### src/rtl/imu_sample_gen.sv
// ============================================================================
//  Module      : imu_sample_gen
//  Description : Multi-channel IMU stimulus source. A rate divider produces
//                one tick every DIV enabled cycles. Each tick accepted while
//                idle emits a frame of NUM_CH words over a valid/ready
//                stream. Word c of a frame with snapshot S is
//                (S + c*CH_STEP) mod (MAX_VALUE+1). The base counter runs in
//                sawtooth, triangle or hold mode. Ticks that arrive while a
//                frame is in flight are counted in a saturating drop counter.
//  Ports       : clk        - clock, rising edge
//                rst_n      - asynchronous active-low reset
//                enable_i   - gates the rate divider
//                mode_i     - 0 sawtooth, 1 triangle, 2/3 hold
//                m_valid_o  - sample word present
//                m_ready_i  - downstream accepts the word
//                m_data_o   - sample word
//                m_ch_o     - channel index of m_data_o
//                m_last_o   - last channel of the frame
//                drop_cnt_o - saturating count of ticks lost in SEND
//  Revision    : 1.0 - initial release
// ============================================================================
`timescale 1ns/1ps
`default_nettype none

module imu_sample_gen #(
    parameter int unsigned WIDTH     = 16,
    parameter int unsigned MAX_VALUE = 16'd1000,
    parameter int unsigned NUM_CH    = 3,
    parameter int unsigned CH_STEP   = 16'd100,
    parameter int unsigned DIV       = 4
) (
    input  logic                                     clk,
    input  logic                                     rst_n,
    input  logic                                     enable_i,
    input  logic [1:0]                               mode_i,
    output logic                                     m_valid_o,
    input  logic                                     m_ready_i,
    output logic [WIDTH-1:0]                         m_data_o,
    output logic [((NUM_CH > 1) ? $clog2(NUM_CH) : 1)-1:0] m_ch_o,
    output logic                                     m_last_o,
    output logic [15:0]                              drop_cnt_o
);

    localparam int unsigned CH_W  = (NUM_CH > 1) ? $clog2(NUM_CH) : 1;
    localparam int unsigned DIV_W = (DIV > 1) ? $clog2(DIV) : 1;

    localparam logic [DIV_W-1:0] C_DIV_LAST = DIV_W'(DIV - 1);
    localparam logic [CH_W-1:0]  C_CH_LAST  = CH_W'(NUM_CH - 1);
    localparam logic [WIDTH-1:0] C_MAX      = WIDTH'(MAX_VALUE);
    localparam logic [WIDTH:0]   C_MAX_EXT  = (WIDTH+1)'(MAX_VALUE);
    localparam logic [WIDTH:0]   C_MOD_EXT  = (WIDTH+1)'(MAX_VALUE + 1);
    localparam logic [WIDTH:0]   C_STEP_EXT = (WIDTH+1)'(CH_STEP);

    typedef enum logic [0:0] {
        S_IDLE = 1'b0,
        S_SEND = 1'b1
    } state_t;

    state_t           state_q;
    logic [DIV_W-1:0] div_cnt_q;
    logic [WIDTH-1:0] base_q;
    logic             dir_up_q;
    logic             m_valid_q;
    logic [WIDTH-1:0] m_data_q;
    logic [CH_W-1:0]  m_ch_q;
    logic [15:0]      drop_cnt_q;

    logic             tick;
    logic             handshake;
    logic             last;
    logic [WIDTH:0]   step_sum;
    logic [WIDTH-1:0] m_data_d;
    logic [WIDTH-1:0] base_d;
    logic             dir_up_d;

    // ------------------------------------------------------------------
    // Combinational helpers
    // ------------------------------------------------------------------
    always_comb begin
        tick      = enable_i && (div_cnt_q == C_DIV_LAST);
        handshake = m_valid_q && m_ready_i;
        last      = m_valid_q && (m_ch_q == C_CH_LAST);

        // Both operands are <= MAX_VALUE, so one conditional subtraction
        // brings the sum back into range; the extra bit catches overflow.
        step_sum = {1'b0, m_data_q} + C_STEP_EXT;
        if (step_sum > C_MAX_EXT) begin
            m_data_d = WIDTH'(step_sum - C_MOD_EXT);
        end else begin
            m_data_d = step_sum[WIDTH-1:0];
        end

        base_d   = base_q;
        dir_up_d = 1'b1;
        case (mode_i)
            2'd0: begin
                base_d = (base_q == C_MAX) ? '0 : base_q + WIDTH'(1);
            end
            2'd1: begin
                // The endpoint is emitted once: the step that leaves an
                // endpoint already moves in the new direction.
                if (C_MAX == '0) begin
                    base_d = '0;
                end else if (dir_up_q) begin
                    if (base_q == C_MAX) begin
                        base_d   = base_q - WIDTH'(1);
                        dir_up_d = 1'b0;
                    end else begin
                        base_d = base_q + WIDTH'(1);
                    end
                end else begin
                    if (base_q == '0) begin
                        base_d = base_q + WIDTH'(1);
                    end else begin
                        base_d   = base_q - WIDTH'(1);
                        dir_up_d = 1'b0;
                    end
                end
            end
            default: begin
                base_d = base_q;
            end
        endcase
    end

    // ------------------------------------------------------------------
    // Rate divider: frozen while disabled, wraps on the tick cycle
    // ------------------------------------------------------------------
    always_ff @(posedge clk or negedge rst_n) begin
        if (!rst_n) begin
            div_cnt_q <= '0;
        end else if (enable_i) begin
            div_cnt_q <= tick ? '0 : div_cnt_q + DIV_W'(1);
        end
    end

    // ------------------------------------------------------------------
    // Frame FSM with registered stream outputs
    // ------------------------------------------------------------------
    always_ff @(posedge clk or negedge rst_n) begin
        if (!rst_n) begin
            state_q    <= S_IDLE;
            base_q     <= '0;
            dir_up_q   <= 1'b1;
            m_valid_q  <= 1'b0;
            m_data_q   <= '0;
            m_ch_q     <= '0;
            drop_cnt_q <= '0;
        end else begin
            case (state_q)
                S_IDLE: begin
                    if (tick) begin
                        m_data_q  <= base_q;
                        m_ch_q    <= '0;
                        m_valid_q <= 1'b1;
                        base_q    <= base_d;
                        dir_up_q  <= dir_up_d;
                        state_q   <= S_SEND;
                    end
                end
                S_SEND: begin
                    // A tick here is lost even on the final handshake edge.
                    if (tick && (drop_cnt_q != 16'hFFFF)) begin
                        drop_cnt_q <= drop_cnt_q + 16'd1;
                    end
                    if (handshake) begin
                        if (last) begin
                            m_valid_q <= 1'b0;
                            state_q   <= S_IDLE;
                        end else begin
                            m_ch_q   <= m_ch_q + CH_W'(1);
                            m_data_q <= m_data_d;
                        end
                    end
                end
                default: begin
                    state_q <= S_IDLE;
                end
            endcase
        end
    end

    assign m_valid_o  = m_valid_q;
    assign m_data_o   = m_data_q;
    assign m_ch_o     = m_ch_q;
    assign m_last_o   = last;
    assign drop_cnt_o = drop_cnt_q;

endmodule

`default_nettype wire

### config.mk
export PLATFORM = asap7
export DESIGN_NAME = imu_sample_gen
export DESIGN_NICKNAME = d
export VERILOG_FILES = /design/src/rtl/imu_sample_gen.sv
export SDC_FILE = /design/constraint.sdc
export NUM_CORES = 1
export LEC_CHECK = 0
export BUFFER_PORTS_ARGS = -buffer_cell BUFx2_ASAP7_75t_R
export CAP_MARGIN = 30
export CORE_ASPECT_RATIO = 1.1
export CORE_MARGIN = 0.5
export CORE_UTILIZATION = 30
export CORNER = WC
export DETAILED_ROUTE_END_ITERATION = 12
export HOLD_SLACK_MARGIN = 12.0
export SLEW_MARGIN = 20
export SYNTH_ARGS = -nofsm -noshare
export SYNTH_HDL_FRONTEND = slang
export SYNTH_SLANG_ARGS = --single-unit
### constraint.sdc
# times in ps, capacitances in fF
create_clock -name clk -period 600 [get_ports clk]
set_input_delay 60 -clock clk [delete_from_list [all_inputs] [get_ports clk]]
set_output_delay 60 -clock clk [all_outputs]
set_load 2 [all_outputs]
==> key figures, run 1 <==
Die
  – Io pins: 42
  – Die Span Y: 15.43 um
  – Die W: approximately 14 um
  – Core area: 187.0 um2
  – Initial core utilization: 30.36%
  – Rows: 53
  – Full die area: 217.8 um2

Global route
  – Total track usage: under 10%
  – Vias in the first global route: 4,171
  – Global-route wire length before repair: around 2000 um
  – Largest net degree at the start of global routing: 27
  – Grt ovf: 0

Worst setup path
  – Largest stage delay, worst path: 124 ps
  – Kind of critical path: reg -> reg
  – CP Max Fanout: 9
  – Crit-path cells: OA31x2 -> AND2x2 -> AO21x1 -> BUFx2 -> AND3x1 -> AO32x1 -> AO22x1
  – CP max-delay cell: DFFASRHQNx1
  – R2R cell count: 7
  – WP data required: between 600 and 700 ps
  – Crit start category: register
  – Reg2reg setup slack: between 70 and 80 ps
  – Worst Setup End Kind: register
  – Critical Path AT: between 500 and 600 ps

Power and ir drop
  – VDD IR max: ~960 uV
  – Comb pwr share: roughly a quarter
  – Power per cell area: around 2800 nW/um2
  – Pint: ~120 uW
  – NetSw: slightly above 60 uW
  – Sw Ratio: between 30 and 40%
  – Pleak: just under 0.7 uW
  – Flop pwr share: 46.4%
  – Clock share of power: around 28%

Flow run
  – Max cap viols: 0

Timing
  – Slew HR: between 30% and 40%
  – Tmin final: roughly 530 ps
  – Fin Clk Skew: between 6 and 7 ps
  – Setup TNS: 0 ps
  – Final setup violation count: 0
  – Final Slew Violations: 0
  – RSZ-0062 raised after global routing: no
  – Achievable frequency: about 1900 MHz
  – Worst Tran Pin Value: between 150 and 200 ps
  – Period utilisation layout: around 90%
  – Final number of hold-violating endpoints: 0

Cells and area
  – Fill count: around 900
  – Design area: between 60 and 70 um2
  – Inserted Diodes: 0
  – Most common cell after layout, fill and taps aside: INVx1
  – Non-filler cells, final: between 600 and 700
  – Final core occ: 34.41%
  – Share of cells above drive strength 1: ~25%
  – Net count, final: 526
  – Most frequent cells in the layout: INVx1 (63), BUFx2 (56), DFFASRHQNx1 (55), TIEHIx1 (55), AO21x1 (41)
  – Area delta synth->final: 13.33%

Placed design
  – IO buf count: 41
  – Gpl congestion: 0.5666
  – Placed inst area: roughly 63 um2
  – Placed cell count: 616
  – HPWL Detailed: ~900 um

CTS
  – Worst-Skew Late Latency: approximately 89 ps
  – Setup bufs post-CTS: 0
  – Maximum clock insertion buffer count: 2
  – # clock sinks: 55
  – CTS resizes: 0
  – Worst-path clk slew: ~47 ps
  – H-tree lvl count: 2
  – CTS Buf Count: 5
  – CTS tree: done
  – Root buf cell: BUFx4

Route
  – Wire per inst: 1.974 um
  – # DRC: 0
  – Via count: approximately 4,500
  – WL final: 1238 um
  – Antenna-violating nets left: 0
  – Starting DRT DRC Count: 134
  – DR pass1 iterations: 4
  – Via-per-instance ratio: 7.185

Synthesis
  – Synth Cell Area: 56.78 um2
  – Syn Area/Cell: between 0.1 and 0.15 um2
  – Syn Inst Count: approximately 440
  – Library cells used by synthesis: 37
  – Synth Warn #: 1
  – Post-synthesis sequential area ratio: 36.72%
  – #FFs+latches synth: 55

Worst hold path
  – Hold path cells: 3
  – HP Class: in -> reg

Outcome
  – Status: finished, final reports clean
## state kept, by name, indices dropped and copies added (netlist names)
name	flops
dir_up_q	1
m_data_o	16
m_valid_o	1
div_cnt_q	2
drop_cnt_o	16
m_ch_o	2
state_q	1
base_q	16
## Yosys cell counts (all sizes together)
library cell / n / area (um2)
AND4: 11 / 1.137
AO21: 41 / 3.587
OA21: 17 / 1.735
AND3: 26 / 2.274
AND2: 17 / 1.487
OR4: 9 / 0.9185
NOR3: 3 / 0.4811
NOR2: 12 / 1.050
OR3: 24 / 2.100
AOI21: 10 / 1.166
OAI21: 11 / 1.283
OA211: 7 / 0.8165
OA31: 2 / 0.4374
DFFASRHQN: 55 / 20.85
OR2: 7 / 0.6998
AO221: 7 / 1.021
BUF: 34 / 2.916
OA22: 2 / 0.2916
OR5: 4 / 0.4666
AO211: 1 / 0.2333
OAI22: 2 / 0.2916
AOI22: 4 / 0.5832
INV: 63 / 2.756
AO32: 19 / 2.216
AOI211: 4 / 0.6998
NAND2: 21 / 1.837
XNOR2: 10 / 1.604
TIEHI: 1 / 0.04374
AND5: 7 / 0.9914
AO33: 1 / 0.1458
AO22: 5 / 0.6561
## final timing paths
kind,from,to
hold / removal,m_ready_i,m_ch_o[1]
hold reg to reg,base_q[15],base_q[15]
setup / recovery,m_data_o[4],m_data_o[13]
max in group asynchronous,rst_n,m_data_o[5]
min in group asynchronous,rst_n,base_q[3]
setup reg to reg,m_data_o[4],m_data_o[13]
## power groups by stage
stage	Sequential (uW)	Combinational [uW]	Clock, uW
4_1_cts	82.5	46.0	50.1
5_1_grt	83.3	48.2	52.5
3_5_place_dp	84.6	45.4	0
6_report	82.4	45.7	49.4
3_3_place_gp	84.1	45.3	0
2_1_floorplan	83.3	33.6	0
## logic make-up (layout without fill, tap and decap cells)
| logic type | after synthesis | in the layout | synth area share (%) |
|---|---|---|---|
| buf+inv | 97 | 127 | 9.990 |
| xor+xnor | 10 | 10 | 2.825 |
| other cells | 1 | 55 | 0.07704 |
| compound gates | 133 | 133 | 26.71 |
| simple gates | 141 | 141 | 23.68 |
| flops | 55 | 55 | 36.72 |
## cell type report
cell class	instances	area, um2	area share [%]
multi-input combinational	284	30.21	46.95
sequential	55	20.85	32.40
timing repair buffer	56	4.082	6.345
tap	106	3.091	4.804
inverter	63	2.756	4.283
tie	55	2.406	3.739
clock buffer	7	0.8602	1.337
clock inverter	1	0.08748	0.1360
## per-layer routing
layer  track usage (%)  routed length (um)  up-vias
M1                   -                   -     1664
M2               16.25                 471     2535
M3               14.43                 635      277
M4               1.498                 107       29
M5               1.530                  24        0
M6                   0                   0        0
M7                   0                   0        -
## stage by stage
stage	total power (uW)	setup WS [ps]	hold slack, ps
after global placement	129.4	84.88	79.47
after global routing	184.0	58.49	16.12
final	177.5	72.52	20.53
after floorplan	116.9	87.94	17.16
after detailed placement	130.0	82.77	77.24
after CTS	178.6	74.92	20.02
## critical path: cells and delay by family, from the launching register on
kind,cells,cell delay [ps]
flip-flops,1,124
AND/OR/NAND/NOR,2,95
buffers and inverters,1,65
AO/OA/AOI/OAI,4,214
## what timing repair did
action                                  CTS  global route
hold buffers                              3             0
endpoints found under the setup margin    0             0
endpoints found under the hold margin    12             0
(Power assumes the default switching activity.)
==> run 2, diff against run 1 <==
Clock period 600 ps to 560 ps, I/O delays scaled along.
==> run 2 against run 1 <==
- sequential power up 7.0%
- sequential share of layout area down 0.20 points
- setup slack worse by 10 ps
- combinational power up 7.2%
- via count down 0.82%
- die area unchanged
- critical path depth down 1
- first-iteration DRC count down 3.0%
- count of clock-buffer cells in the layout up 1
- maximum frequency up 6.0%
- clock power up 4.9%
- clock skew up 1.3 ps
==> key figures, run 2 (same netlist as run 1, synthesis figures left out) <==
CTS
  – Setup bufs post-CTS: 0 (unchanged)
  – Worst-Skew Late Latency: 89 ps (about the same)
  – Cts hold-fix bufs: 2 (-1)
  – CTS Buf Count: 5 (unchanged)
  – Maximum clock insertion buffer count: 2 (unchanged)
  – # clock sinks: 55 (unchanged)
  – CTS tree: done
  – CTS resizes: 0 (unchanged)
  – Worst-path clk slew: 43 ps (-4 ps)
  – Root buf cell: BUFx4
  – H-tree lvl count: 2 (unchanged)

Route
  – DR pass1 iterations: 4 (unchanged)
  – Via count: 4,468 (-0.82%)
  – Wire per inst: 1.954 um (-1.0%)
  – # DRC: 0 (unchanged)
  – WL final: 1235 um (-0.24%)
  – Antenna-violating nets left: 0 (unchanged)
  – Starting DRT DRC Count: 130 (-3.0%)
  – Via-per-instance ratio: 7.070 (-1.6%)

Power and ir drop
  – Pwr Total: 189.0 uW (+6.5%)
  – Pleak: 0.7064 uW (+1.8%)
  – VDD IR max: 862.4 uV (-10%)
  – Power per cell area: 2919 nW/um2 (+5.8%)

Worst setup path
  – Crit-path cells: AND3x1 -> AND3x1 -> AO21x1 -> OA21x2 -> AO211x2 -> AO221x1
  – WP data required: 620 ps (-42 ps)
  – CP Max Fanout: 13 (+4)
  – Kind of critical path: reg -> reg
  – Critical Path AT: 557 ps (-32 ps)
  – Most frequent cell on the critical path: AND3x1
  – Buf+Inv Stages, Crit Path: 0 (-1)
  – Reg2reg setup slack: 62 ps (-10 ps)
  – R2R Path End: base_q[2]
  – R2R cell count: 6 (-1)
  – Cell family with the largest share of critical-path delay: compound AO/OA/AOI/OAI gates
  – Worst Setup End Kind: register
  – Worst r2r src: base_q[0]
  – Crit start category: register
  – Largest stage delay, worst path: 139 ps (+15 ps)
  – CP max-delay cell: DFFASRHQNx1

Placed design
  – Gpl congestion: 0.5774 (+1.9%)
  – Placed cell count: 622 (+0.97%)
  – Placed inst area: 63.66 um2 (+0.76%)
  – IO buf count: 41 (unchanged)
  – HPWL Detailed: 922.4 um (+2.1%)

Die
  – Io pins: 42 (unchanged)
  – Die Span Y: 15.43 um (unchanged)
  – Rows: 53 (unchanged)
  – Die W: 14.12 um (unchanged)
  – Initial core utilization: 30.36% (unchanged)
  – Full die area: 217.8 um2 (unchanged)
  – Core area: 187.0 um2 (unchanged)

Timing
  – Final number of hold-violating endpoints: 0 (unchanged)
  – Fin Clk Skew: 7.413 ps (+1.300 ps)
  – Achievable frequency: 2010 MHz (+6.0%)
  – RSZ-0062 raised after global routing: no
  – Tmin final: 497.5 ps (-29.94 ps)
  – Worst Tran Pin Value: 191.3 ps (-5.113 ps)
  – Final Slew Violations: 0 (unchanged)
  – Slew HR: 40.22% (+1.6 points)
  – Setup TNS: 0 ps (unchanged)
  – Final setup violation count: 0 (unchanged)
  – Period utilisation layout: 88.85% (+0.93 points)

Global route
  – Global-route wire length before repair: 1941 um (-1.8%)
  – Total track usage: 6.854% (-0.090 points)
  – Vias in the first global route: 4,010 (-3.9%)
  – GR Util M3: 14.10% (-0.33 points)
  – GRT busiest layer: M2
  – Grt M4 use: 1.572% (+0.074 points)
  – M2 GRT Util: 16.03% (-0.22 points)
  – Grt ovf: 0 (unchanged)
  – Largest net degree at the start of global routing: 31 (+15%)

Cells and area
  – Most common cell after layout, fill and taps aside: INVx1
  – Design area: 64.74 um2 (+0.61%)
  – Final core occ: 34.62% (+0.21 points)
  – Share of cells above drive strength 1: 25.67% (+0.71 points)
  – Seq. cell area: 20.85 um2 (unchanged)
  – Inserted Diodes: 0 (unchanged)
  – Area delta synth->final: 14.02%
  – Fill count: 898 (-0.55%)
  – Most frequent cells in the layout: INVx1 (63), BUFx2 (61), DFFASRHQNx1 (55), TIEHIx1 (55), AO21x1 (41)
  – Non-filler cells, final: 632 (+0.80%)
  – Multi-input gate area: 30.21 um2 (unchanged)
  – Net count, final: 531 (+0.95%)

Outcome
  – Status: finished, final reports clean

Worst hold path
  – HP Class: in -> async

Flow run
  – Max cap viols: 0 (unchanged)
[run 2: changes by cell type in the layout (fill, tap and decap cells not counted), sizes merged]
cell	delta
BUF	+6
INV	-1
[run 2: layout make-up]
cell class                      instances  share of cell area (%)
Clock buffer                            8                   1.441
Timing Repair Buffer                   61                   6.937
Tie cell                               55                   3.716
Multi-Input combinational cell        284                   46.67
Sequential cell                        55                   32.21
Tap cell                              106                   4.775
Inverter                               63                   4.257
[run 2: metal layers]
metal	share of wire [%]	wire (um)
M2	39	479
M4	7.5	93
M3	51	635
M7	0	0
M6	0	0
M5	2.2	27
[run 2: power breakdown]
part | total, uW | switching (uW) | internal [uW]
sequential | 88.2 | 9.68 | 78.4
combinational | 49.0 | 25.3 | 23.1
clock | 51.8 | 28.3 | 23.4
[run 2: worst register-to-register path, delay by kind of cell, from the launching register on]
kind	cells	stage delay, ps
compound gates	4	212
flops	1	139
simple gates	2	121
[run 2: worst max-delay path by stage]
stage	startpoint	to	slack [ps]	cells after the start
after floorplan	base_q[0]	base_q[11]	48	10
after global placement	m_data_o[5]	m_data_o[3]	69	7
after detailed placement	m_data_o[5]	m_data_o[3]	67	7
after CTS	drop_cnt_o[3]	drop_cnt_o[12]	64	7
after global routing	m_data_o[5]	m_data_o[3]	46	7
final	base_q[0]	base_q[2]	62	6
[run 2: metrics by stage]
stage | worst slack (ps) | hold WS (ps)
after detailed placement | 66.69 | 90.87
after global placement | 68.87 | 87.97
after CTS | 64.11 | 13.68
final | 62.46 | 15.05
after floorplan | 47.94 | 13.16
after global routing | 45.75 | 13.09
==> run 3, diff against run 2 <==
Settings changed: CTS_BUF_LIST from default to BUFx8_ASAP7_75t_R.
==> run 3 against run 2 <==
- utilization is 0.10 points higher
- combinational power hardly changed
- first-iteration DRC count is 6.9% higher
- worst hold slack worse by 0.27 ps
- clock skew is 2.6 ps lower
- global-route usage hardly changed
- sequential share of layout area is 0.094 points lower
- clock power is 20% higher
- flip-flop and latch count stayed put
- die area stayed put
- final cell count is 0.32% lower
- sequential power is 0.7% higher
- critical path type unchanged
- largest cell class unchanged
==> key figures, run 3 (same netlist as run 1, synthesis figures left out) <==
CTS
  – Maximum clock insertion buffer count: 2 (unchanged)
  – CTS Buf Count: 5 (unchanged)
  – Worst-Skew Late Latency: 72 ps (-17 ps)
  – Cts hold-fix bufs: 0 (-2)
  – CTS tree: done
  – H-tree lvl count: 2 (unchanged)
  – Root buf cell: BUFx8
  – Setup bufs post-CTS: 0 (unchanged)
  – Worst-path clk slew: 29 ps (-14 ps)
  – # clock sinks: 55 (unchanged)
  – CTS resizes: 0 (unchanged)

Global route
  – Largest net degree at the start of global routing: 31 (unchanged)
  – Grt ovf: 0 (unchanged)
  – Vias in the first global route: 3,999 (-0.27%)
  – Global-route wire length before repair: 1939 um (-0.10%)
  – Total track usage: 6.864% (+0.0097 points)

Worst setup path
  – Largest stage delay, worst path: 110 ps (-29 ps)
  – Reg2reg setup slack: 63 ps (about the same)
  – Buf+Inv Stages, Crit Path: 1 (+1)
  – Cell family with the largest share of critical-path delay: compound AO/OA/AOI/OAI gates
  – Worst Setup End Kind: register
  – Critical Path End: m_data_o[3]
  – WP data required: 628 ps (+8 ps)
  – Critical Path AT: 565 ps (+8 ps)
  – CP max-delay cell: DFFASRHQNx1
  – R2R Path End: m_data_o[3]
  – Crit start category: register
  – CP Max Fanout: 10 (-3)
  – Crit. path cell count: 7 (+1)
  – Worst r2r src: m_data_o[5]
  – Crit. Startpoint: m_data_o[5]
  – Kind of critical path: reg -> reg
  – R2R cell count: 7 (+1)
  – Crit-path cells: OA31x2 -> AND2x2 -> AO21x1 -> BUFx2 -> AO221x1 -> OA211x2 -> OR3x1

Route
  – Via count: 4,463 (-0.11%)
  – Starting DRT DRC Count: 139 (+6.9%)
  – # DRC: 0 (unchanged)
  – Max layer used: M5
  – M3 wire length: 629 um (-0.94%)
  – Antenna-violating nets left: 0 (unchanged)
  – Via-per-instance ratio: 7.084 (+0.21%)
  – DRT M2 WL: 489 um (+2.1%)
  – Wire per inst: 1.963 um (+0.48%)
  – WL final: 1237 um (+0.16%)
  – DR pass1 iterations: 4 (unchanged)
  – WL M4: 87 um (-6.5%)

Placed design
  – Pre-CTS setup slack: 66.69 ps (unchanged)
  – IO buf count: 41 (unchanged)
  – Gpl congestion: 0.5774 (unchanged)
  – HPWL Detailed: 922.4 um (unchanged)

Cells and area
  – Most frequent cells in the layout: INVx1 (64), BUFx2 (58), DFFASRHQNx1 (55), TIEHIx1 (55), AO21x1 (41)
  – Most common cell after layout, fill and taps aside: INVx1
  – Net count, final: 529 (-0.38%)
  – Inserted Diodes: 0 (unchanged)
  – Share of cells above drive strength 1: 25.19% (-0.47 points)
  – Fill count: 899 (+0.11%)
  – Area delta synth->final: 14.35%

Timing
  – Final setup violation count: 0 (unchanged)
  – Hold slack: 14.79 ps (-0.2674 ps)
  – Final WS setup: 63.07 ps (+0.6042 ps)
  – Fin Clk Skew: 4.833 ps (-2.579 ps)
  – Slew HR: 42.04% (+1.8 points)
  – RSZ-0062 raised after global routing: no
  – Setup TNS: 0 ps (unchanged)
  – Final number of hold-violating endpoints: 0 (unchanged)
  – Final Slew Violations: 0 (unchanged)
  – Worst Tran Pin Value: 185.5 ps (-5.846 ps)
  – Tmin final: 496.9 ps (-0.6042 ps)
  – Period utilisation layout: 88.74% (-0.11 points)
  – Achievable frequency: 2012 MHz (+0.12%)

Worst hold path
  – HP Class: in -> async

Power and ir drop
  – Sw Ratio: 31.96% (-1.6 points)
  – Flop pwr share: 44.4% (-2.3 points)
  – VDD IR max: 1190 uV (+38%)
  – Power per cell area: 3081 nW/um2 (+5.5%)
  – Comb pwr share: 24.4% (-1.5 points)
  – Clock share of power: 31.2% (+3.8 points)
  – NetSw: 63.92 uW (+0.94%)
  – Pleak: 0.7121 uW (+0.82%)
  – Pint: 135.4 uW (+8.3%)

Die
  – Die W: 14.12 um (unchanged)
  – Full die area: 217.8 um2 (unchanged)
  – Initial core utilization: 30.36% (unchanged)
  – Core area: 187.0 um2 (unchanged)
  – Die Span Y: 15.43 um (unchanged)
  – Rows: 53 (unchanged)
  – Io pins: 42 (unchanged)

Outcome
  – Status: finished, final reports clean

Flow run
  – Max cap viols: 0 (unchanged)
==> run 3: cell count changes in the layout (fill, tap and decap cells not counted), sizes merged <==
cell,delta
INV,+1
BUF,-3
==> run 3: stage by stage <==
step	power (uW)	std cells	utilization, %	area (um2)
after global placement	138.6	622	34.04	63.66
final	200.0	630	34.72	64.92
after detailed placement	139.4	622	34.04	63.66
after global routing	207.7	630	34.72	64.92
after CTS	202.0	630	34.72	64.92
after floorplan	125.2	491	-	59.14
==> run 3: worst register-to-register path: stages, from the launching register on <==
cell	delay, ps
DFFASRHQNx1	110
OA31x2	68
AND2x2	45
AO21x1	67
BUFx2	60
AO221x1	46
OA211x2	53
OR3x1	46
==> run 3: power groups by stage <==
stage	registers, uW	logic, uW	clock network, uW
after floorplan	89.2	36.0	0
after global placement	90.1	48.5	0
after detailed placement	90.4	49.0	0
after CTS	88.8	49.2	63.9
after global routing	89.8	51.5	66.4
final	88.8	48.8	62.4
==> run 3: cell type report <==
type	instances	area (um2)	share of cell area, %
clock buffers	7	1.225	1.886
clock inverters	1	0.04374	0.06737
inverters	63	2.756	4.244
multi-input cells	284	30.21	46.53
flip-flops and latches	55	20.85	32.11
well taps	106	3.091	4.761
tie cells	55	2.406	3.705
repair buffers	59	4.345	6.692
==> run 3: worst min-delay path by stage <==
stage,startpoint,end,slack [ps],cells after the start
2_1_floorplan,rst_n,dir_up_q,13,0
3_3_place_gp,base_q[15],base_q[15],88,1
3_5_place_dp,base_q[15],base_q[15],91,1
4_1_cts,rst_n,drop_cnt_o[4],15,1
5_1_grt,rst_n,drop_cnt_o[3],15,1
6_report,rst_n,drop_cnt_o[3],15,1
==> run 3: metal layers <==
layer / GRT usage [%] / vias to the layer above
M2: 15.96 / 2498
M6: 0 / 0
M3: 14.09 / 257
M1: - / 1670
M7: 0 / -
M4: 1.628 / 38
M5: 1.716 / 0
